===== config.mk =====
export PLATFORM = asap7
export DESIGN_NAME = serial_rx_engine
export DESIGN_NICKNAME = d
export VERILOG_FILES = /design/src/rtl/serial_rx_engine.sv
export SDC_FILE = /design/constraint.sdc
export NUM_CORES = 1
export LEC_CHECK = 0
export BUFFER_PORTS_ARGS = -buffer_cell BUFx2_ASAP7_75t_R
export CAP_MARGIN = 40
export CORE_MARGIN = 1.2
export CORE_UTILIZATION = 46
export CORNER = BC
export CTS_BUF_LIST = BUFx4_ASAP7_75t_R
export CTS_CLUSTER_SIZE = 30
export DETAILED_ROUTE_END_ITERATION = 7
export PLACE_DENSITY = 0.67
export SKIP_CTS_REPAIR_TIMING = 1
export SLEW_MARGIN = 30
export SYNTH_ARGS = -nofsm -noshare
export SYNTH_HDL_FRONTEND = slang
export SYNTH_SLANG_ARGS = --single-unit

===== constraint.sdc =====
# times in ps, capacitances in fF
create_clock -name clk -period 285 [get_ports clk]
set_clock_uncertainty 15 [all_clocks]
set_input_delay 57 -clock clk [delete_from_list [all_inputs] [get_ports clk]]
set_output_delay 57 -clock clk [all_outputs]
set_load 3 [all_outputs]

===== src/rtl/serial_rx_engine.sv =====
// serial_rx_engine
//   Receive side of the full-duplex serial block. Generates the receive serial
//   clock, samples data_rx on its internal falling edge, and assembles words of
//   DATA_W bits (LSB- or MSB-first). One start command receives BURST words
//   back to back.
//
// Optional feature macro: SERIAL_RX_PARITY_EN
//   Defined:   every frame carries one trailing even-parity bit; parity_err
//              reports the check for each latched word.
//   Undefined: frames are exactly DATA_W bits; parity_err is tied low.
//
// Parameters
//   DATA_W    bits per word (2..64)
//   HALF_DIV  clk cycles per sck_rx half-period (>=1)
//   BURST     words per start command (1..255)
//   LSB_FIRST 1: first bit -> bit 0, 0: first bit -> bit DATA_W-1
//
// Ports
//   clk          clock, rising edge
//   rst          synchronous active-high reset
//   start        begin a burst (sampled only when idle)
//   abort        cancel the burst in progress; wins over start
//   data_rx      serial data, changed by the far end on sck_rx rising edge
//   sck_rx       generated serial clock (registered)
//   receive_data last completed word
//   latch_flag   1-cycle pulse when receive_data updates
//   word_cnt     words latched in the current burst
//   busy         burst in progress
//   finish       1-cycle pulse with the last latch of a burst
//   parity_err   parity check result for the word just latched
module serial_rx_engine #(
  parameter int unsigned DATA_W    = 32,
  parameter int unsigned HALF_DIV  = 1,
  parameter int unsigned BURST     = 1,
  parameter int unsigned LSB_FIRST = 1
) (
  input  logic              clk,
  input  logic              rst,
  input  logic              start,
  input  logic              abort,
  input  logic              data_rx,
  output logic              sck_rx,
  output logic [DATA_W-1:0] receive_data,
  output logic              latch_flag,
  output logic [7:0]        word_cnt,
  output logic              busy,
  output logic              finish,
  output logic              parity_err
);

`ifdef SERIAL_RX_PARITY_EN
  localparam int unsigned FRAME_W = DATA_W + 1;
`else
  localparam int unsigned FRAME_W = DATA_W;
`endif
  localparam int unsigned BCNT_W = $clog2(FRAME_W + 1);
  localparam int unsigned HCNT_W = (HALF_DIV > 1) ? $clog2(HALF_DIV) : 1;

  typedef enum logic [1:0] {
    IDLE,
    SCK_HI,
    SCK_LO
  } state_t;

  state_t              state_q, state_d;
  logic [HCNT_W-1:0]   hcnt_q, hcnt_d;
  logic [BCNT_W-1:0]   bcnt_q, bcnt_d;
  logic [DATA_W-1:0]   shift_q, shift_d;
  logic [DATA_W-1:0]   rdata_q, rdata_d;
  logic [7:0]          wcnt_q, wcnt_d;
  logic                latch_q, latch_d;
  logic                finish_q, finish_d;
  logic                sck_q, sck_d;
  logic                busy_q, busy_d;
  logic                half_done;
  logic [DATA_W-1:0]   shift_in;
`ifdef SERIAL_RX_PARITY_EN
  logic                pacc_q, pacc_d;
  logic                pbit_q, pbit_d;
  logic                perr_q, perr_d;
`endif

  // New bit enters at the end that ends up holding bit 0 (LSB-first) or
  // bit DATA_W-1 (MSB-first) once the whole word has been shifted in.
  assign shift_in = (LSB_FIRST != 0) ? {data_rx, shift_q[DATA_W-1:1]}
                                     : {shift_q[DATA_W-2:0], data_rx};

  always_comb begin
    state_d   = state_q;
    hcnt_d    = hcnt_q;
    bcnt_d    = bcnt_q;
    shift_d   = shift_q;
    rdata_d   = rdata_q;
    wcnt_d    = wcnt_q;
    latch_d   = 1'b0;
    finish_d  = 1'b0;
`ifdef SERIAL_RX_PARITY_EN
    pacc_d    = pacc_q;
    pbit_d    = pbit_q;
    perr_d    = perr_q;
`endif
    half_done = (hcnt_q == HCNT_W'(HALF_DIV - 1));

    unique case (state_q)
      IDLE: begin
        if (start) begin
          state_d = SCK_HI;
          hcnt_d  = '0;
          bcnt_d  = '0;
          wcnt_d  = '0;
`ifdef SERIAL_RX_PARITY_EN
          pacc_d  = 1'b0;
`endif
        end
      end

      SCK_HI: begin
        if (half_done) begin
          // Internal falling edge of sck_rx: sample the bit.
          state_d = SCK_LO;
          hcnt_d  = '0;
          bcnt_d  = bcnt_q + BCNT_W'(1);
`ifdef SERIAL_RX_PARITY_EN
          if (bcnt_q < BCNT_W'(DATA_W)) begin
            shift_d = shift_in;
            pacc_d  = pacc_q ^ data_rx;
          end else begin
            pbit_d  = data_rx;
          end
`else
          shift_d = shift_in;
`endif
        end else begin
          hcnt_d = hcnt_q + HCNT_W'(1);
        end
      end

      SCK_LO: begin
        if (half_done) begin
          hcnt_d = '0;
          if (bcnt_q == BCNT_W'(FRAME_W)) begin
            rdata_d = shift_q;
            latch_d = 1'b1;
            wcnt_d  = wcnt_q + 8'd1;
            bcnt_d  = '0;
`ifdef SERIAL_RX_PARITY_EN
            perr_d  = pacc_q ^ pbit_q;
            pacc_d  = 1'b0;
`endif
            if (({1'b0, wcnt_q} + 9'd1) < 9'(BURST)) begin
              state_d = SCK_HI;
            end else begin
              state_d  = IDLE;
              finish_d = 1'b1;
            end
          end else begin
            state_d = SCK_HI;
          end
        end else begin
          hcnt_d = hcnt_q + HCNT_W'(1);
        end
      end

      default: state_d = IDLE;
    endcase

    // Abort overrides everything decided above: drop the partial word but
    // keep the last completed word and its count.
    if (abort) begin
      state_d  = IDLE;
      rdata_d  = rdata_q;
      wcnt_d   = wcnt_q;
      latch_d  = 1'b0;
      finish_d = 1'b0;
`ifdef SERIAL_RX_PARITY_EN
      perr_d   = perr_q;
`endif
    end

    sck_d  = (state_d == SCK_HI);
    busy_d = (state_d != IDLE);
  end

  always_ff @(posedge clk) begin
    if (rst) begin
      state_q  <= IDLE;
      hcnt_q   <= '0;
      bcnt_q   <= '0;
      shift_q  <= '0;
      rdata_q  <= '0;
      wcnt_q   <= '0;
      latch_q  <= 1'b0;
      finish_q <= 1'b0;
      sck_q    <= 1'b0;
      busy_q   <= 1'b0;
`ifdef SERIAL_RX_PARITY_EN
      pacc_q   <= 1'b0;
      pbit_q   <= 1'b0;
      perr_q   <= 1'b0;
`endif
    end else begin
      state_q  <= state_d;
      hcnt_q   <= hcnt_d;
      bcnt_q   <= bcnt_d;
      shift_q  <= shift_d;
      rdata_q  <= rdata_d;
      wcnt_q   <= wcnt_d;
      latch_q  <= latch_d;
      finish_q <= finish_d;
      sck_q    <= sck_d;
      busy_q   <= busy_d;
`ifdef SERIAL_RX_PARITY_EN
      pacc_q   <= pacc_d;
      pbit_q   <= pbit_d;
      perr_q   <= perr_d;
`endif
    end
  end

  assign sck_rx       = sck_q;
  assign receive_data = rdata_q;
  assign latch_flag   = latch_q;
  assign word_cnt     = wcnt_q;
  assign busy         = busy_q;
  assign finish       = finish_q;
`ifdef SERIAL_RX_PARITY_EN
  assign parity_err   = perr_q;
`else
  assign parity_err   = 1'b0;
`endif

endmodule


==> results of run 1 <==
==> state kept, by name, indices dropped and copies added (netlist names) <==
register / flops
receive_data: 32
busy: 1
latch_flag: 1
shift_q: 32
sck_rx: 1
state_q: 1
bcnt_q: 6
finish: 1
word_cnt: 8
==> metrics by stage <==
step           std cells  area, sq um  utilization (%)  hold WS [ps]  setup WS (ps)
5_1_grt              511         56.3             52.4          3.65           23.8
6_report             511         56.3             52.4          4.60           30.2
3_3_place_gp         495         54.8             51.0          31.8           53.6
3_5_place_dp         495         54.8             51.0          33.0           50.1
4_1_cts              511         56.3             52.4          3.49           31.5
2_1_floorplan        396         51.1                -          30.1           79.0
==> per-layer routing <==
layer  vias to the layer above  GRT usage (%)
M7                           -              0
M6                           0              0
M5                           0           2.22
M4                          31           1.99
M3                         137           12.1
M2                        1797           14.6
M1                        1384              -
==> worst max-delay path: cells and delay by family, from the launching register on <==
| kind | cells | cell delay [ps] |
|---|---|---|
| buffers and inverters | 3 | 79 |
| flip-flops | 1 | 51 |
==> Yosys cell counts, drive strengths merged, types with 2 or more instances <==
master | number | share of area, %
OA21 | 3 | 0.60
AO21 | 63 | 11
AOI21 | 6 | 1.4
OAI21 | 5 | 1.1
BUF | 33 | 5.3
XNOR2 | 7 | 2.2
OR3 | 5 | 0.86
AND4 | 5 | 1.0
DFFHQN | 83 | 47
NAND2 | 4 | 0.80
OR4 | 2 | 0.40
AND2 | 10 | 1.8
INV | 84 | 7.2
OA211 | 65 | 15
AND3 | 10 | 1.7
NOR2 | 5 | 0.86
==> worst max path at each step <==
stage	start	end
3_3_place_gp	abort	receive_data[12]$_SDFFE_PP0P_
3_5_place_dp	sck_rx$_SDFF_PP0_	receive_data[22]$_SDFFE_PP0P_
6_report	sck_rx$_SDFF_PP0_	sck_rx
5_1_grt	sck_rx$_SDFF_PP0_	sck_rx
2_1_floorplan	bcnt_q[4]$_SDFFE_PP0P_	word_cnt[7]$_SDFFE_PP0P_
4_1_cts	sck_rx$_SDFF_PP0_	sck_rx
==> report_power, final <==
part           internal (mW)  total, mW  switching (mW)  leakage (nW)
registers              0.450      0.455         0.00426          13.6
logic                 0.0272     0.0629          0.0357          23.4
clock network         0.0968      0.258           0.161          1.14
==> logic make-up after synthesis <==
logic type	share of synthesized area (%)
XOR/XNOR	2.23
other	0.0857
AND/OR/NAND/NOR	8.51
flip-flops	47.4
buffers and inverters	12.5
AO/OA/AOI/OAI	29.3
==> cell type report <==
cell class,count,share of cell area (%)
Sequential cell,83,43.0
Multi-Input combinational cell,195,36.3
Timing Repair Buffer,56,7.46
Inverter,84,6.55
Tap cell,76,3.94
Clock buffer,10,1.81
Clock inverter,6,0.906
Tie cell,1,0.0777
==> impl_metrics.csv, run 1 <==
group,metric,value,unit
setup_path,criticalPathCategory,"flop to output pin",
die,fp.coreArea,107,sq um
drt,wl_m2,375,microns
power,leakagePower,38.1,nW
timing,setup_viol,0,
logic_synthesis,yosys.cell_types.count,28,
clocking,clkTransAtPathRegs,20,ps
drt,first_pass_iters,4,
clocking,clock-sinks,83,
logic_synthesis,synthesis.nets,401,
setup_path,r2r_cells,4,
timing,finalHoldViolCount,0,
job,maxCapViolCount,0,
grt,grt_remaining_overflow,0,
die,rows,38,
timing,rsz0062_at_grt,"false",
final_layout,nNetsFinal,435,
worst_hold_path,hp-class,"input pin to flop",
clocking,cts_tree,"built",
drt,ant_nets,0,
final_layout,drive_above_1_share,36.8,%
drt,vias,3349,
power,p_per_area,13800,nW/um^2
logic_synthesis,ys_seq_area_share,47.4,%
timing,min_period,255,ps
clocking,ctsRootBufferMaster,"BUFx4",
timing,slew_violations,0,
setup_path,cp_slowest_stage_delay,51,ps
die,start_util,47.5,%
final_layout,register_area,24.2,sq um
drt,routed_via_density,6.55,
setup_path,setup.reg_to_reg.worst_slack,50,ps
clocking,cts_htree_levels,3,
logic_synthesis,avgSynthCellArea,0.129,sq um
setup_path,cp-end-kind,"output pin",
power,peakVddDrop,5.26,mV
setup_path,worstPathMaxFanout,30,
drt,routed_wl,830,microns
timing,relSlewSlack,69.7,%
logic_synthesis,synthesis.area,51.1,sq um
timing,fin_setup_tns,0,ps
drt,routedWlPerCell,1.62,microns
clocking,numCtsBuffers,9,
placed_design,hpwl,550,microns
die,die_w,12.9,microns
final_layout,layout.cells.most_common_list,"83 x INVx1, 83 x DFFHQNx1, 65 x OA211x2",
clocking,clk_path_buf_depth,2,
die,dieArea,167,sq um
grt,grt_pass1_vias,3162,
die,dieHeight,12.9,microns
drt,drt_iter0_drc,125,
placed_design,place_congestion,0.511,
placed_design,numPortBuffers,48,
setup_path,rr_startpoint,"sck_rx$_SDFF_PP0_",
run_status,status,"completed",
final_layout,diodes,0,
worst_hold_path,hold_path_end,"bcnt_q[0]$_SDFFE_PP0P_",
logic_synthesis,ys_ff_latch,83,
power,p_total,0.776,mW
logic_synthesis,synth_ff_type,"DFFHQNx1",
setup_path,cp_data_arrival_time,183,ps
final_layout,filler_cell_count,576,
drt,drc_errors,0,
final_layout,multi_input_area,20.4,sq um
worst_hold_path,worstHoldPathCells,2,
timing,fin_crit_sh,89.4,%
final_layout,syn2layout_area_growth,10.3,%
grt,grt_pass1_wl,1.41,mm
die,ios,50,
timing,worst_pin_slew,97.1,ps
logic_synthesis,synth_cells,396,
clocking,worstSkewPairLatency,47,ps
setup_path,start_kind,"flop",
worst_hold_path,hold_start,"rst",
setup_path,cpMaxStageDelayCell,"DFFHQNx1",
setup_path,cp.required,213,ps
timing,fmax,3.92,GHz
drt,m3WireLength,375,microns
grt,grt_max_degree,69,
logic_synthesis,yosysWarnings,1,
setup_path,worst_r2r_endpoint,"receive_data[1]$_SDFFE_PP0P_",
grt,track_usage,6.29,%
drt,routed.top_layer,"M5",
drt,wl_m4,56,microns
logic_synthesis,async_flop_share,0,%
setup_path,path_cells,"INVx2, BUFx3, BUFx2",
Power figures use the tool's default switching activity.
==> run 2, diff against run 1 <==
--- a/config.mk
+++ b/config.mk
@@ -11,9 +11,11 @@
 export CORE_UTILIZATION = 46
 export CORNER = BC
 export CTS_BUF_LIST = BUFx4_ASAP7_75t_R
+export CTS_CLUSTER_DIAMETER = 15
 export CTS_CLUSTER_SIZE = 30
 export DETAILED_ROUTE_END_ITERATION = 7
-export PLACE_DENSITY = 0.67
+export MAX_ROUTING_LAYER = M5
+export PLACE_DENSITY = 0.7
 export SKIP_CTS_REPAIR_TIMING = 1
 export SLEW_MARGIN = 30
 export SYNTH_ARGS = -nofsm -noshare
==> constraint.sdc (replaced) <==
# times in ps, capacitances in fF
create_clock -name clk -period 230 [get_ports clk]
set_clock_uncertainty 15 [all_clocks]
set_input_delay 46 -clock clk [delete_from_list [all_inputs] [get_ports clk]]
set_output_delay 46 -clock clk [all_outputs]
set_load 3 [all_outputs]
==> run 2 against run 1 <==
  * Setup slack worse by 20 ps
  * Cell count increased by 0.98%
  * Final area grew 1.0%
  * Via count grew 0.42%
  * Register-to-register slack lost 27 ps
  * Global-route usage up 2.1 points
  * Utilization rose by 0.53 points
  * Sequential power rose by 24%
  * Worst hold slack better by 1.3 ps
  * Sequential cell count unchanged
  * Clock-buffer cell count up 1
  * Largest cell class unchanged
  * Highest routed layer unchanged
==> impl_metrics.csv, run 2 (synthesis results as in run 1) <==
group,metric,value,unit
die,rows,38,
final_layout,nNetsFinal,441,
timing,relSlewSlack,72.8,%
drt,ant_nets,0,
setup_path,cp.required,169,ps
power,p_int,0.716,mW
power,pwr-share-clk,31.8,%
worst_hold_path,hp-class,"input pin to flop",
setup_path,start_kind,"flop",
drt,routedWlPerCell,1.64,microns
drt,vias,3363,
die,fp.coreArea,107,sq um
timing,min_period,220,ps
setup_path,cp_data_arrival_time,159,ps
clocking,numCtsBuffers,9,
placed_design,place_congestion,0.555,
final_layout,layout.cells.most_common_list,"83 x INVx1, 83 x DFFHQNx1, 65 x OA211x2",
drt,drc_errors,0,
grt,grt_remaining_overflow,0,
setup_path,path_cells,"INVx2, BUFx6f, BUFx2",
grt,grt_pass1_wl,1.41,mm
timing,setup_viol,0,
clocking,cts_htree_levels,3,
placed_design,dp_slack,20.9,ps
drt,m3WireLength,380,microns
drt,routed_wl,846,microns
grt,track_usage,8.41,%
setup_path,critPathBufInv,3,
placed_design,numPortBuffers,48,
setup_path,criticalPathCategory,"flop to output pin",
drt,routed_via_density,6.52,
drt,first_pass_iters,3,
power,swShare,24.4,%
clocking,clkTransAtPathRegs,17,ps
setup_path,r2r_cells,5,
power,peakVddDrop,5.96,mV
timing,finalWorstSetupSlack,10.3,ps
clocking,clk_path_buf_depth,2,
die,die_w,12.9,microns
timing,hold_ws,5.90,ps
worst_hold_path,hold_start,"rst",
clocking,cts_tree,"built",
power,pwr-share-seq,59.5,%
die,dieArea,167,sq um
final_layout,syn2layout_area_growth,11.4,%
timing,fmax,4.55,GHz
power,p_per_area,16700,nW/um^2
die,ios,50,
setup_path,worst_r2r_endpoint,"word_cnt[7]$_SDFFE_PP0P_",
timing,worst_pin_slew,87.1,ps
setup_path,cpMaxStageDelayCell,"DFFHQNx1",
die,dieHeight,12.9,microns
timing,finalHoldViolCount,0,
power,switching_power,0.231,mW
setup_path,cp_slowest_stage_delay,42,ps
grt,grt_pass1_vias,3048,
drt,wl_m2,364,microns
setup_path,rr_startpoint,"bcnt_q[2]$_SDFFE_PP0P_",
worst_hold_path,worstHoldPathCells,3,
clocking,clock-sinks,83,
timing,slew_violations,0,
setup_path,crit_family,"buffers and inverters",
clocking,worstSkewPairLatency,47,ps
drt,drt_iter0_drc,93,
clocking,ctsRootBufferMaster,"BUFx4",
run_status,status,"completed",
setup_path,worstPathMaxFanout,27,
placed_design,post_dp_cell_area,55.3,sq um
power,leakagePower,39.0,nW
setup_path,setup.reg_to_reg.worst_slack,24,ps
final_layout,drive_above_1_share,37.5,%
worst_hold_path,hold_path_end,"bcnt_q[0]$_SDFFE_PP0P_",
final_layout,post-route-cell-area,56.9,sq um
setup_path,cp-end-kind,"output pin",
die,start_util,47.5,%
grt,grt_max_degree,70,
drt,wl_m4,75,microns
power,power_frac_comb,8.7,%
placed_design,hpwl,558,microns
timing,rsz0062_at_grt,"false",
job,maxCapViolCount,0,
timing,fin_crit_sh,95.5,%
final_layout,diodes,0,
[run 2: layer usage]
metal	share of wire, %	up-vias	global-route usage [%]
M1	-	1395	-
M2	43	1774	15.5
M3	45	161	11.3
M4	8.9	33	2.92
M5	3.0	0	2.17
M6	0	0	-
M7	0	-	-
[run 2: layout make-up]
class / instances / area, sq um
Tie cell: 1 / 0.0437
Clock inverter: 4 / 0.248
Inverter: 84 / 3.69
Tap cell: 76 / 2.22
Fill cell: 547 / 50.6
Timing Repair Buffer: 62 / 4.93
Multi-Input combinational cell: 195 / 20.4
Clock buffer: 11 / 1.12
Sequential cell: 83 / 24.2
[run 2: how the worst max path moves through the flow]
stage                                       from                        to  slack, ps  depth (start not counted)
final                          sck_rx$_SDFF_PP0_                    sck_rx         10                          3
after global routing           sck_rx$_SDFF_PP0_                    sck_rx          4                          3
after CTS                      sck_rx$_SDFF_PP0_                    sck_rx         -1                          3
after detailed placement  bcnt_q[2]$_SDFFE_PP0P_  word_cnt[7]$_SDFFE_PP0P_         21                          5
after global placement    bcnt_q[2]$_SDFFE_PP0P_  word_cnt[7]$_SDFFE_PP0P_         23                          5
after floorplan           bcnt_q[4]$_SDFFE_PP0P_  word_cnt[7]$_SDFFE_PP0P_         24                          6
[run 2: worst reg2reg max path, stage by stage, from the launching register on]
cell,delay [ps]
DFFHQNx1,48
AND4x1,29
AO32x1,40
AND5x2,36
XNOR2x1,17
AND2x4,15
[run 2: metrics by stage]
stage	utilization [%]	total power, mW	instances	TNS, ps
after floorplan	-	0.657	396	0
after global placement	51.5	0.664	499	0
after detailed placement	51.5	0.665	499	0
after CTS	52.7	0.951	514	-1.47
after global routing	52.9	0.972	516	0
final	52.9	0.947	516	0
[run 2: power groups by stage]
stage               sequential [mW]  combinational (mW)  clock (mW)
CTS                           0.564              0.0812       0.306
global route                  0.563              0.0866       0.322
floorplan                     0.584              0.0733           0
finish                        0.564              0.0823       0.301
global placement              0.584              0.0803           0
detailed placement            0.584              0.0809           0
